**src/rtl/loader_pkg.sv**
```systemverilog
// Shared constants and FSM state type for the instruction-store loader.
package loader_pkg;

  localparam int         LD_ADDR_W    = 8;
  localparam int         LD_DATA_W    = 8;
  localparam logic [7:0] LD_SYNC_BYTE = 8'hA5;
  localparam logic [7:0] LD_BASE_ADDR = 8'h00;

  typedef enum logic [2:0] {
    IDLE,
    LEN,
    DATA,
    CSUM,
    CHECK
  } ld_state_e;

endpackage

```
**src/rtl/loader_csum.sv**
```systemverilog
// Running 8-bit checksum of frame payload with clear, accumulate and compare.
module loader_csum #(
  parameter int DATA_W = 8
) (
  input  logic              clk,
  input  logic              rst,
  input  logic              clr_i,
  input  logic              acc_i,
  input  logic [DATA_W-1:0] byte_i,
  input  logic [DATA_W-1:0] ref_i,
  output logic              match_o
);

  logic [DATA_W-1:0] sum_q;

  // NOTE: reset is synchronous, so it lives inside the clocked block as an ordinary branch.
  always_ff @(posedge clk) begin
    if (rst || clr_i) begin
      sum_q <= '0;
    end else if (acc_i) begin
      sum_q <= sum_q + byte_i;
    end
  end

  assign match_o = (sum_q == ref_i);

endmodule

```
**src/rtl/program_loader.sv**
```systemverilog
// Frame receiver that writes SYNC/LEN/DATA/CSUM payload into the instruction RAM.
module program_loader
  import loader_pkg::*;
#(
  parameter int                ADDR_W    = LD_ADDR_W,
  parameter int                DATA_W    = LD_DATA_W,
  parameter logic [DATA_W-1:0] SYNC_BYTE = LD_SYNC_BYTE,
  parameter logic [ADDR_W-1:0] BASE_ADDR = LD_BASE_ADDR
) (
  input  logic              clk,
  input  logic              rst,
  input  logic [DATA_W-1:0] rx_data,
  input  logic              rx_valid,
  output logic              rx_ready,
  output logic              mem_we,
  output logic [ADDR_W-1:0] mem_waddr,
  output logic [DATA_W-1:0] mem_wdata,
  output logic              cpu_hold,
  output logic              load_done,
  output logic              load_error
);

  localparam logic [ADDR_W:0] LEN_MAX = {1'b1, {ADDR_W{1'b0}}};
  localparam logic [ADDR_W:0] IDX_ONE = {{ADDR_W{1'b0}}, 1'b1};

  ld_state_e         state_q;
  logic              rx_ready_q;
  logic              mem_we_q;
  logic [ADDR_W-1:0] mem_waddr_q;
  logic [DATA_W-1:0] mem_wdata_q;
  logic              cpu_hold_q;
  logic              load_done_q;
  logic              load_error_q;
  logic [ADDR_W:0]   len_q;
  logic [ADDR_W:0]   idx_q;
  logic [ADDR_W:0]   idx_d;
  logic [DATA_W-1:0] csum_q;
  logic              rx_accept;
  logic              csum_match;

  assign rx_accept = rx_valid & rx_ready_q;

  // NOTE: combinational helpers assign every output unconditionally so no latch is inferred.
  always_comb begin
    idx_d = idx_q + IDX_ONE;
  end

  loader_csum #(.DATA_W(DATA_W)) u_csum (
    .clk     (clk),
    .rst     (rst),
    .clr_i   ((state_q == IDLE) && rx_accept && (rx_data == SYNC_BYTE)),
    .acc_i   ((state_q == DATA) && rx_accept),
    .byte_i  (rx_data),
    .ref_i   (csum_q),
    .match_o (csum_match)
  );

  // NOTE: all state and registered outputs use non-blocking assignment so every
  // register samples pre-edge values regardless of statement order.
  always_ff @(posedge clk) begin
    if (rst) begin
      state_q      <= IDLE;
      rx_ready_q   <= 1'b0;
      mem_we_q     <= 1'b0;
      mem_waddr_q  <= '0;
      mem_wdata_q  <= '0;
      cpu_hold_q   <= 1'b0;
      load_done_q  <= 1'b0;
      load_error_q <= 1'b0;
      len_q        <= '0;
      idx_q        <= '0;
      csum_q       <= '0;
    end else begin
      mem_we_q <= 1'b0;
      case (state_q)
        IDLE: begin
          rx_ready_q <= 1'b1;
          if (rx_accept && (rx_data == SYNC_BYTE)) begin
            state_q      <= LEN;
            cpu_hold_q   <= 1'b1;
            load_done_q  <= 1'b0;
            load_error_q <= 1'b0;
            idx_q        <= '0;
          end
        end
        LEN: begin
          if (rx_accept) begin
            len_q   <= (rx_data == '0) ? LEN_MAX : (ADDR_W + 1)'(rx_data);
            state_q <= DATA;
          end
        end
        DATA: begin
          if (rx_accept) begin
            mem_we_q    <= 1'b1;
            mem_waddr_q <= BASE_ADDR + idx_q[ADDR_W-1:0];
            mem_wdata_q <= rx_data;
            idx_q       <= idx_d;
            if (idx_d == len_q) begin
              state_q <= CSUM;
            end
          end
        end
        CSUM: begin
          if (rx_accept) begin
            csum_q     <= rx_data;
            rx_ready_q <= 1'b0;
            state_q    <= CHECK;
          end
        end
        CHECK: begin
          if (csum_match) begin
            load_done_q <= 1'b1;
          end else begin
            load_error_q <= 1'b1;
          end
          cpu_hold_q <= 1'b0;
          rx_ready_q <= 1'b1;
          state_q    <= IDLE;
        end
        default: begin
          state_q <= IDLE;
        end
      endcase
    end
  end

  assign rx_ready   = rx_ready_q;
  assign mem_we     = mem_we_q;
  assign mem_waddr  = mem_waddr_q;
  assign mem_wdata  = mem_wdata_q;
  assign cpu_hold   = cpu_hold_q;
  assign load_done  = load_done_q;
  assign load_error = load_error_q;

endmodule

```
**config.mk**
```make
export PLATFORM = ihp-sg13g2
export DESIGN_NAME = program_loader
export DESIGN_NICKNAME = d
export VERILOG_FILES = /design/src/rtl/loader_pkg.sv /design/src/rtl/loader_csum.sv /design/src/rtl/program_loader.sv
export SDC_FILE = /design/constraint.sdc
export NUM_CORES = 1
export LEC_CHECK = 0
export BUFFER_PORTS_ARGS = -buffer_cell sg13g2_buf_2
export CAP_MARGIN = 10
export CORE_ASPECT_RATIO = 0.6
export CORE_MARGIN = 20
export CORE_UTILIZATION = 59
export DETAILED_ROUTE_END_ITERATION = 8
export GPL_ROUTABILITY_DRIVEN = 0
export PLACE_DENSITY_LB_ADDON = 0.25
export SLEW_MARGIN = 20
export SYNTH_ARGS = -nofsm -noshare
export SYNTH_HDL_FRONTEND = slang
export SYNTH_HIERARCHICAL = 1
export SYNTH_SLANG_ARGS = --single-unit
```
**constraint.sdc**
```tcl
create_clock -name clk -period 1.9 [get_ports clk]
set_input_delay 0.38 -clock clk [delete_from_list [all_inputs] [get_ports clk]]
set_output_delay 0.38 -clock clk [all_outputs]
set_load 0.03 [all_outputs]
```
==> impl_results.md, run 1 <==
* Via-per-instance ratio at 5.834
* Syn Area/Cell at 15.12 um^2
* Simple-gate share of the synthesized area at slightly below 30%
* Ant. Diodes at 0
* NumNets Final at 526
* Clock Sinks at between 50 and 60
* Post-DRT Antenna Nets at 0
* Crit end category: flip-flop
* Leak at about 0.2 uW
* Inserted Clock Buffers at 17
* CP Class: reg -> reg
* Worst slew pin tran at a little over 0.4 ns
* Initial antenna violation count at 0
* Mux contribution to synthesized area at 1.500%
* IO buf count at 31
* Setup violators final at 0
* Post-synthesis xor/xnor area fraction at under 10%
* Largest net degree at the start of global routing at 17
* Hold Startpoint: rst
* Worst R2R Setup Slack at between 0.2 and 0.3 ns
* DR vias at about 3.0k
* WHS Endpoint: mem_wdata[7]$_SDFFE_PP0P_
* Unrepaired setup endpoints after global routing: no
* Max Clock Skew at just over 0.005 ns
* CTS root buf: buf_4
* Min cycle time layout at about 1.6 ns
* Post-synthesis compound-gate area fraction at between 10% and 20%
* Worst-path clk slew at around 0.030 ns
* Cell area after synthesis at between 6000 and 7000 um^2
* Starting Density at 61.29%
* DRT iter0 DRCs at between 100 and 150
* Final slew viol count at 0
* Failing checks: fanout limit
* Delay-heaviest family, CP: simple AND/OR/NAND/NOR gates
* Sequential share of the synthesized area at about 47%
* H-tree levels at 4
* Mapped Cells at 400
* Die ar. at roughly 20000 um^2
* Crit share post-route at between 80% and 90%
* Peak supply drop at 5599 uV
* DRT Pass-1 Iters at 4
* Maximum fanout along the worst path at 7
* Chip width at between 150 and 200 um
* Per-cell routed wire length at 23.45 um
* Path depth of the worst reg2reg path at 9
* CTS tree: built
* Ordered cell list for the critical path: inv_1, or4_1, inv_2, inv_1, nor3_1, nand3_1, o21ai_1, a21oi_1, nand4_1
* Worst-Skew Late Latency at 0.33 ns
* Largest family of logic cells by synthesized area: simple AND/OR/NAND/NOR gates
* DRC at 0
* RR Startpoint: state_q[1]$_SDFFE_PP0P_
* CP required at 2.11 ns
* Setup_tns at 0 ns
* R2r endpoint: u_csum/sum_q[7]$_SDFFE_PP0P_
* Area after DPL at between 6000 and 7000 um^2
* Vias in the first global route at roughly 3.2k
* #FFs+latches synth at between 50 and 60
* Post-CTS Resized at 0
* Main synth FF type: dfrbpq_1
* Hold Path Cell Cnt at 2
* CP Launch Type: flip-flop
* Slew headroom at 83.45%
* First-pass GRT wire length at 19340 um
* Post-CTS Setup Inserts at 0
* Commonest non-fill, non-tap cell in the layout: nand2_1
* Num ports at 32
* Grt total ovfl at 0
* F_max at between 0.6 and 0.7 GHz
* Crit-path slowest cell: or4_1
* Design area at between 7000 and 8000 um^2
* Non-filler instance count after layout at 519
* Final hold viol count at 0
* Die Span Y at around 120 um
* Hold WC Path Type: in -> reg
* Synth unique cells at 33
* WL final at roughly 12000 um
* Metal2 GRT Util at a little under a fifth
* Hold_buf cts at 0
* Placed cell count at 496
* Crit path DAT at between 1.5 and 2 ns
* GRT Resource Usage Total at under 10%
* Max-fanout violation count at 1
* Buf/Inv on CP at 3
* Tap cells at 0
* Power Density at 382.6 nW/um^2
* Status: complete, but fails checks
* Metal4 layer usage reported by global route at less than 1%
* Synth-to-Final Area Change at 18.87%
* CTS Buffer Depth at 2
* CP max stage delay at just over 0.3 ns
* Most frequent cells in the layout: nand2_1 (79), dfrbpq_1 (58), tiehi (58)
* Metal3 GRT Util at between 10% and 20%
* GRT busiest layer: Metal2
* Maxcap violations at 0
* CORE AREA at 9870 um^2
* Most common cell on crit path: inv_1
* Yosys warning total at 4
* Layout cell share with drive strength beyond 1 at 11.18%
* Post-DP HPWL at ~9500 um
* Row count at 20
-- layer usage --
metal,wire [um],vias to the layer above
Metal5,43,-
Metal4,296,5
Metal3,5857,70
Metal2,5974,1370
Metal1,-,1583
-- per-stage QoR --
step	power (uW)	util, %	setup slack (ns)	hold slack (ns)
2_1_floorplan	1707	-	0.3512	0.2776
3_3_place_gp	1738	68.55	0.2285	0.2874
3_5_place_dp	1740	68.55	0.1249	0.2945
4_1_cts	2763	72.85	0.2909	0.2138
5_1_grt	2839	72.85	0.1229	0.2152
6_report	2751	72.85	0.2610	0.2246
-- synth_stat cells, types with 4 or more instances --
cell type / count / area, um^2
a22oi_1: 5 / 54.24
o21ai_1: 15 / 136.1
nand3_1: 13 / 117.9
dfrbpq_1: 58 / 2841
nand4_1: 13 / 141.5
nand2b_1: 6 / 54.43
and2_1: 11 / 99.79
mux2_1: 5 / 90.72
nor2b_1: 6 / 54.43
nor3_2: 4 / 65.32
nor3_1: 6 / 54.43
buf_4: 4 / 58.06
nor2_1: 34 / 246.8
nand3b_1: 9 / 114.3
a21oi_1: 56 / 508.0
xnor2_1: 19 / 275.8
buf_1: 10 / 72.58
buf_2: 5 / 45.36
inv_1: 14 / 76.20
nand2_1: 79 / 573.4
-- sequential cells by signal (all words and copies together), names as in the netlist --
| name | cells |
|---|---|
| len_q | 9 |
| mem_wdata | 8 |
| state_q | 3 |
| csum_q | 8 |
| mem_waddr | 8 |
| rx_ready | 1 |
| cpu_hold | 1 |
| load_error | 1 |
| mem_we | 1 |
| u_csum/sum_q | 8 |
| load_done | 1 |
| idx_q | 9 |
-- area by class of cell --
| type | count | area [um^2] |
|---|---|---|
| timing repair buffer | 59 | 486.3 |
| fill | 489 | 2680 |
| sequential | 58 | 2841 |
| tie | 58 | 420.9 |
| multi-input combinational | 306 | 2934 |
| inverter | 15 | 83.46 |
| clock buffer | 17 | 391.9 |
| clock inverter | 6 | 32.66 |
-- worst max path at each step --
| stage | from | end | slack (ns) | cells past startpoint |
|---|---|---|---|---|
| 4_1_cts | state_q[1]$_SDFFE_PP0P_ | u_csum/sum_q[7]$_SDFFE_PP0P_ | 0.29 | 9 |
| 3_5_place_dp | rx_data[1] | u_csum/sum_q[6]$_SDFFE_PP0P_ | 0.12 | 7 |
| 5_1_grt | state_q[1]$_SDFFE_PP0P_ | u_csum/sum_q[7]$_SDFFE_PP0P_ | 0.12 | 9 |
| 2_1_floorplan | rx_valid | u_csum/sum_q[7]$_SDFFE_PP0P_ | 0.35 | 11 |
| 6_report | state_q[1]$_SDFFE_PP0P_ | u_csum/sum_q[7]$_SDFFE_PP0P_ | 0.26 | 9 |
| 3_3_place_gp | rx_data[1] | u_csum/sum_q[6]$_SDFFE_PP0P_ | 0.23 | 7 |
-- power breakdown --
part | total, uW | internal (uW) | switching [uW]
Combinational | 75.0 | 18.3 | 56.6
Clock | 1020 | 643 | 381
Sequential | 1650 | 1650 | 0.923
-- logic make-up after synthesis --
| family | count (synthesis) |
|---|---|
| AND/OR/NAND/NOR | 198 |
| AO/OA/AOI/OAI | 81 |
| flip-flops | 58 |
| buffers and inverters | 34 |
| XOR/XNOR | 22 |
| multiplexers | 5 |
| other | 2 |
(Power assumes the default switching activity.)
==> run 2: changes to the inputs <==
--- a/config.mk
+++ b/config.mk
@@ -9,10 +9,10 @@
 export CAP_MARGIN = 10
 export CORE_ASPECT_RATIO = 0.6
 export CORE_MARGIN = 20
-export CORE_UTILIZATION = 59
+export CORE_UTILIZATION = 55
 export DETAILED_ROUTE_END_ITERATION = 8
 export GPL_ROUTABILITY_DRIVEN = 0
-export PLACE_DENSITY_LB_ADDON = 0.25
+export PLACE_DENSITY = 0.77
 export SLEW_MARGIN = 20
 export SYNTH_ARGS = -nofsm -noshare
 export SYNTH_HDL_FRONTEND = slang
==> run 2 against run 1 <==
Against the previous run: the run still ends with fanout limit unresolved; critical endpoint unchanged; largest power group unchanged; register-to-register slack improved by 0.13 ns; critical path depth did not move; fmax rose by 8.8%; sequential cell count did not move; clock power barely moved; die area rose by 5.2%.
==> impl_results.md, run 2 (same netlist as run 1, synthesis figures left out) <==
* Top Registers: idx_q x9, len_q x9
* CTS root buf: buf_4
* DRT Pass-1 Iters at 4
* Chip width at 175.4 um
* Grt total ovfl at 0
* Row count at 20
* Die Span Y at roughly 120 um
* Most frequent cells in the layout: nand2_1 (79), dfrbpq_1 (58), tiehi (58)
* Initial antenna violation count at 0
* Design area at 7210 um^2
* Num ports at 32
* CTS Buffer Depth at 2
* Crit path DAT at between 1.5 and 2 ns
* CORE AREA at 10200 um^2
* CP Launch Type: flip-flop
* Post-DRT Antenna Nets at 0
* Failing checks: fanout limit
* Max Clock Skew at 0.004242 ns
* Comb pwr share at 2.8%
* Sw power at approximately 420 uW
* Maximum fanout along the worst path at 7
* Max-fanout violation count at 1
* CP Class: reg -> reg
* Worst-Skew Late Latency at roughly 0.34 ns
* WL final at 12120 um
* H-tree levels at 4
* Vias in the first global route at between 3k and 4k
* CP endpoint: u_csum/sum_q[7]$_SDFFE_PP0P_
* Internal Dissipation at roughly 2300 uW
* Post-CTS Setup Inserts at 0
* Synth-to-Final Area Change at 19.20%
* Hold_buf cts at 0
* Commonest non-fill, non-tap cell in the layout: nand2_1
* Clk network pwr share at a little under two fifths
* Placed cell count at 499
* CP required at 2.11 ns
* DRC at 0
* Crit share post-route at 79.31%
* Peak supply drop at roughly 4800 uV
* Status: complete, but fails checks
* GRT Resource Usage Total at under 10%
* IO buf count at 31
* Worst slew pin tran at around 0.36 ns
* Post-CTS Resized at 0
* DR vias at 3059
* Via-per-instance ratio at 5.860
* Area after DPL at ~6800 um^2
* RR Startpoint: state_q[1]$_SDFFE_PP0P_
* Maxcap violations at 0
* Worst R2R Setup Slack at between 0.3 and 0.4 ns
* Final hold viol count at 0
* Worst-path clk slew at roughly 0.03 ns
* Switching share of total power at around 15%
* Leak at 0.2155 uW
* First-pass GRT wire length at 19380 um
* Largest net degree at the start of global routing at 17
* Die ar. at ~21000 um^2
* Final slew viol count at 0
* Starting Density at roughly 59%
* Tap cells at 0
* Inserted Clock Buffers at 17
* Ant. Diodes at 0
* Post-DP HPWL at approximately 9500 um
* NumNets Final at about 530
* Per-cell routed wire length at roughly 23 um
* Fillcell total at just over 500
* Crit end category: flip-flop
* DRT iter0 DRCs at 147
* Power Density at ~380 nW/um^2
* Setup_tns at 0 ns
* Slew headroom at 85.51%
* Sequential power share at between 60% and 70%
* F_max at between 0.6 and 0.7 GHz
* Path depth of the worst reg2reg path at 9
* Clock Sinks at 58
* Min cycle time layout at roughly 1.5 ns
* R2r endpoint: u_csum/sum_q[7]$_SDFFE_PP0P_
* Setup violators final at 0
* Layout cell share with drive strength beyond 1 at around 11%
* CTS tree: built
* Crit. Startpoint: state_q[1]$_SDFFE_PP0P_
* Unrepaired setup endpoints after global routing: no
* Hold WC Path Type: in -> reg
* Non-filler instance count after layout at between 500 and 600
==> run 2: cell types whose count changed in the layout (fill, tap and decap cells not counted), sizes merged <==
cell and change:
buf +3
==> run 2: worst max-delay path, cell delays in order, from the launching register on <==
cell and delay [ns]:
dfrbpq_1 0.28, inv_1 0.13, or4_1 0.25, inv_2 0.10, inv_1 0.14, nor3_1 0.20
nand3_1 0.12, o21ai_1 0.05, a21oi_1 0.05, nand4_1 0.07
==> run 2: power by group through the flow <==
stage               clock network, uW  logic (uW)  registers [uW]
floorplan                           0        37.2            1670
global placement                    0        71.1            1670
detailed placement                  0        72.5            1670
CTS                              1020        73.0            1650
global route                     1080        85.2            1650
finish                           1000        76.8            1650
==> run 2: routing by layer <==
layer	routed length [um]	vias up	track usage (%)
Metal1	-	1593	-
Metal2	5606	1385	18.44
Metal3	6159	77	14.63
Metal4	334	4	0.04443
Metal5	21	-	0
==> run 2: layout make-up <==
type	count	area, um^2	area share [%]
inverter	15	83.46	1.158
timing repair buffer	62	506.2	7.021
multi-input combinational	306	2934	40.69
clock inverter	6	32.66	0.4529
clock buffer	17	391.9	5.435
tie	58	420.9	5.838
sequential	58	2841	39.41
==> run 2: worst min-delay path by stage <==
stage               slack, ns  depth (start not counted)                      start                         to
floorplan                0.28                          2      len_q[3]$_SDFFE_PP0P_      len_q[3]$_SDFFE_PP0P_
global placement         0.29                          2  mem_waddr[7]$_SDFFE_PP0P_  mem_waddr[7]$_SDFFE_PP0P_
detailed placement       0.29                          2  mem_waddr[4]$_SDFFE_PP0P_  mem_waddr[4]$_SDFFE_PP0P_
CTS                      0.24                          3                 rx_data[4]  mem_wdata[4]$_SDFFE_PP0P_
global route             0.24                          3                 rx_data[4]  mem_wdata[4]$_SDFFE_PP0P_
finish                   0.26                          3                 rx_data[4]  mem_wdata[4]$_SDFFE_PP0P_
==> run 2: stage by stage <==
step                      hold slack, ns  total power [uW]  util (%)  worst slack, ns
after floorplan                   0.2776              1707         -           0.3512
final                             0.2630              2733     70.71           0.3930
after CTS                         0.2428              2746     70.71           0.4178
after detailed placement          0.2934              1742     66.55           0.2185
after global placement            0.2875              1740     66.55           0.2366
after global routing              0.2370              2813     70.71           0.2826
==> run 3: changes to the inputs <==
==> constraint.sdc (replaced) <==
create_clock -name clk -period 1.43 [get_ports clk]
set_input_delay 0.286 -clock clk [delete_from_list [all_inputs] [get_ports clk]]
set_output_delay 0.286 -clock clk [all_outputs]
set_load 0.03 [all_outputs]
==> run 3 against run 2 <==
Against the previous run: the run still ends with fanout limit unresolved; wire length up 2.6%; via count up 2.3%; hold slack worse by 0.089 ns; setup slack worse by 0.29 ns; clock-buffer cell count up 9; sequential share of layout area down 1.3 points; sequential cell count unchanged; die area unchanged; cell area up 3.5%; clock skew up 0.00052 ns; final cell count up 5.2%; highest routed layer is now Metal4.
==> impl_results.md, run 3 (same netlist as run 1, synthesis figures left out) <==
* CP max stage delay at ~0.22 ns
* Slew headroom at about nine tenths
* Design area at 7461 um^2
* CTS Buffer Depth at 2
* Clock Sinks at 58
* CP Class: reg -> reg
* H-tree levels at 4
* Maxcap violations at 0
* DRC at 0
* Post-DP HPWL at about 9700 um
* DRT iter0 DRCs at 176
* Initial antenna violation count at 0
* Worst-Skew Late Latency at about 0.34 ns
* Die ar. at between 20000 and 25000 um^2
* Delay-heaviest family, CP: compound AO/OA/AOI/OAI gates
* Max Clock Skew at around 0.0048 ns
* Die Span Y at roughly 120 um
* DR WL Metal4 at roughly 370 um
* Grt total ovfl at 0
* Worst-path clk slew at around 0.030 ns
* Starting Density at 59.32%
* Metal2 GRT Util at roughly a fifth
* Power Density at 502.8 nW/um^2
* CORE AREA at just over 10000 um^2
* Peak supply drop at roughly 15000 uV
* First-pass GRT wire length at roughly 20000 um
* Crit path DAT at approximately 1.5 ns
* Final hold viol count at 0
* Metal3 GRT Util at 14.58%
* IO buf count at 31
* Post-DRT Antenna Nets at 0
* Worst slew pin tran at just under 0.3 ns
* Wire length on Metal2 at around 6000 um
* Reg area at 2845 um^2
* DR vias at between 3k and 4k
* Hold_buf cts at 0
* Fillcell total at 471
* Via-per-instance ratio at around 5.7
* Row count at 20
* Unrepaired setup endpoints after global routing: no
* GRT busiest layer: Metal2
* DRT Pass-1 Iters at 4
* Hold WC Path Type: in -> reg
* Vias in the first global route at around 3.3k
* CP Launch Type: flip-flop
* Commonest non-fill, non-tap cell in the layout: nand2_1
* Failing checks: fanout limit
* Most common cell on crit path: mux2_1
* Most frequent cells in the layout: nand2_1 (78), tiehi (58), a21oi_1 (56), dfrbpq_1 (56), buf_1 (50)
* Power, Total at around 3800 uW
* CTS tree: built
* Leak at between 0.2 and 0.25 uW
* Metal4 layer usage reported by global route at 0%
* Top Registers: idx_q x9, len_q x9
* Min cycle time layout at approximately 1.3 ns
* Setup WS post-layout at 0.1058 ns
* GRT Resource Usage Total at 8.407%
* Area of the multi-input gates at approximately 2900 um^2
* Status: complete, but fails checks
* Crit share post-route at between 90% and 100%
* Chip width at ~180 um
* CTS root buf: buf_4
* Maximum fanout along the worst path at 4
* Area after DPL at just under 7000 um^2
* Buf/Inv on CP at 1
* NumNets Final at about 550
* Length of routed Metal3 wiring at 6188 um
* WL final at between 10000 and 15000 um
* Setup violators final at 0
* Max-fanout violation count at 1
* Tap cells at 0
* Layout cell share with drive strength beyond 1 at roughly 13%
* Ordered cell list for the critical path: a22oi_1, o21ai_1, buf_2, a21oi_1, nor4_2, mux2_1, mux2_1
* Largest net degree at the start of global routing at 17
* Synth-to-Final Area Change at 23.34%
* Inserted Clock Buffers at 17
* Crit-path slowest cell: dfrbpq_2
* Num ports at 32
* CP required at about 1.6 ns
* Per-cell routed wire length at around 23 um
* Crit end category: flip-flop
* Final slew viol count at 0
* F_max at approximately 0.76 GHz
* Ant. Diodes at 0
* Pre-CTS WS at -0.01908 ns
-- run 3: changes by cell type in the layout (fill, tap and decap cells not counted), sizes merged --
cell and delta:
buf +27
-- run 3: where the power goes --
part | switching, uW | internal [uW]
registers | 1.34 | 2190
clock network | 521 | 926
logic | 79.7 | 28.9
-- run 3: cell type report --
cell class / count / area share (%)
Timing Repair Buffer: 80 / 9.071
Tie cell: 58 / 5.642
Clock inverter: 6 / 0.4377
Clock buffer: 26 / 6.128
Multi-Input combinational cell: 306 / 39.47
Inverter: 15 / 1.119
Sequential cell: 58 / 38.13
-- run 3: final timing paths --
path	from	endpoint	slack, ns	cells after the start
worst min-delay path	rx_data[6]	len_q[6]$_SDFFE_PP0P_	0.17	3
worst max-delay path	u_csum/sum_q[1]$_SDFFE_PP0P_	u_csum/sum_q[6]$_SDFFE_PP0P_	0.11	7
worst min register to register	mem_waddr[4]$_SDFFE_PP0P_	mem_waddr[4]$_SDFFE_PP0P_	0.30	2
worst max register to register	u_csum/sum_q[1]$_SDFFE_PP0P_	u_csum/sum_q[6]$_SDFFE_PP0P_	0.11	7
-- run 3: layer usage --
| layer | share of wire (%) | vias up |
|---|---|---|
| Metal1 | - | 1643 |
| Metal2 | 47 | 1409 |
| Metal3 | 50 | 76 |
| Metal4 | 3.0 | 0 |
| Metal5 | 0 | - |
-- run 3: through the flow --
stage	TNS [ns]	hold slack, ns	util (%)	std cells
2_1_floorplan	0	0.2776	-	456
3_3_place_gp	0	0.2872	68.26	516
3_5_place_dp	-0.05154	0.2914	68.26	516
4_1_cts	0	0.1646	73.06	548
5_1_grt	0	0.1513	73.17	549
6_report	0	0.1735	73.17	549
-- run 3: timing repair --
item                       in CTS  in global routing
setup buffers                   0                  1
hold endpoints to repair        0                  0
setup endpoints to repair       0                  3
resized for setup               0                  1
-- run 3: worst min-delay path: cells and delay by family --
family          cells  cell delay, ns
compound gates      1            0.06
buf+inv             1            0.09
simple gates        1            0.04
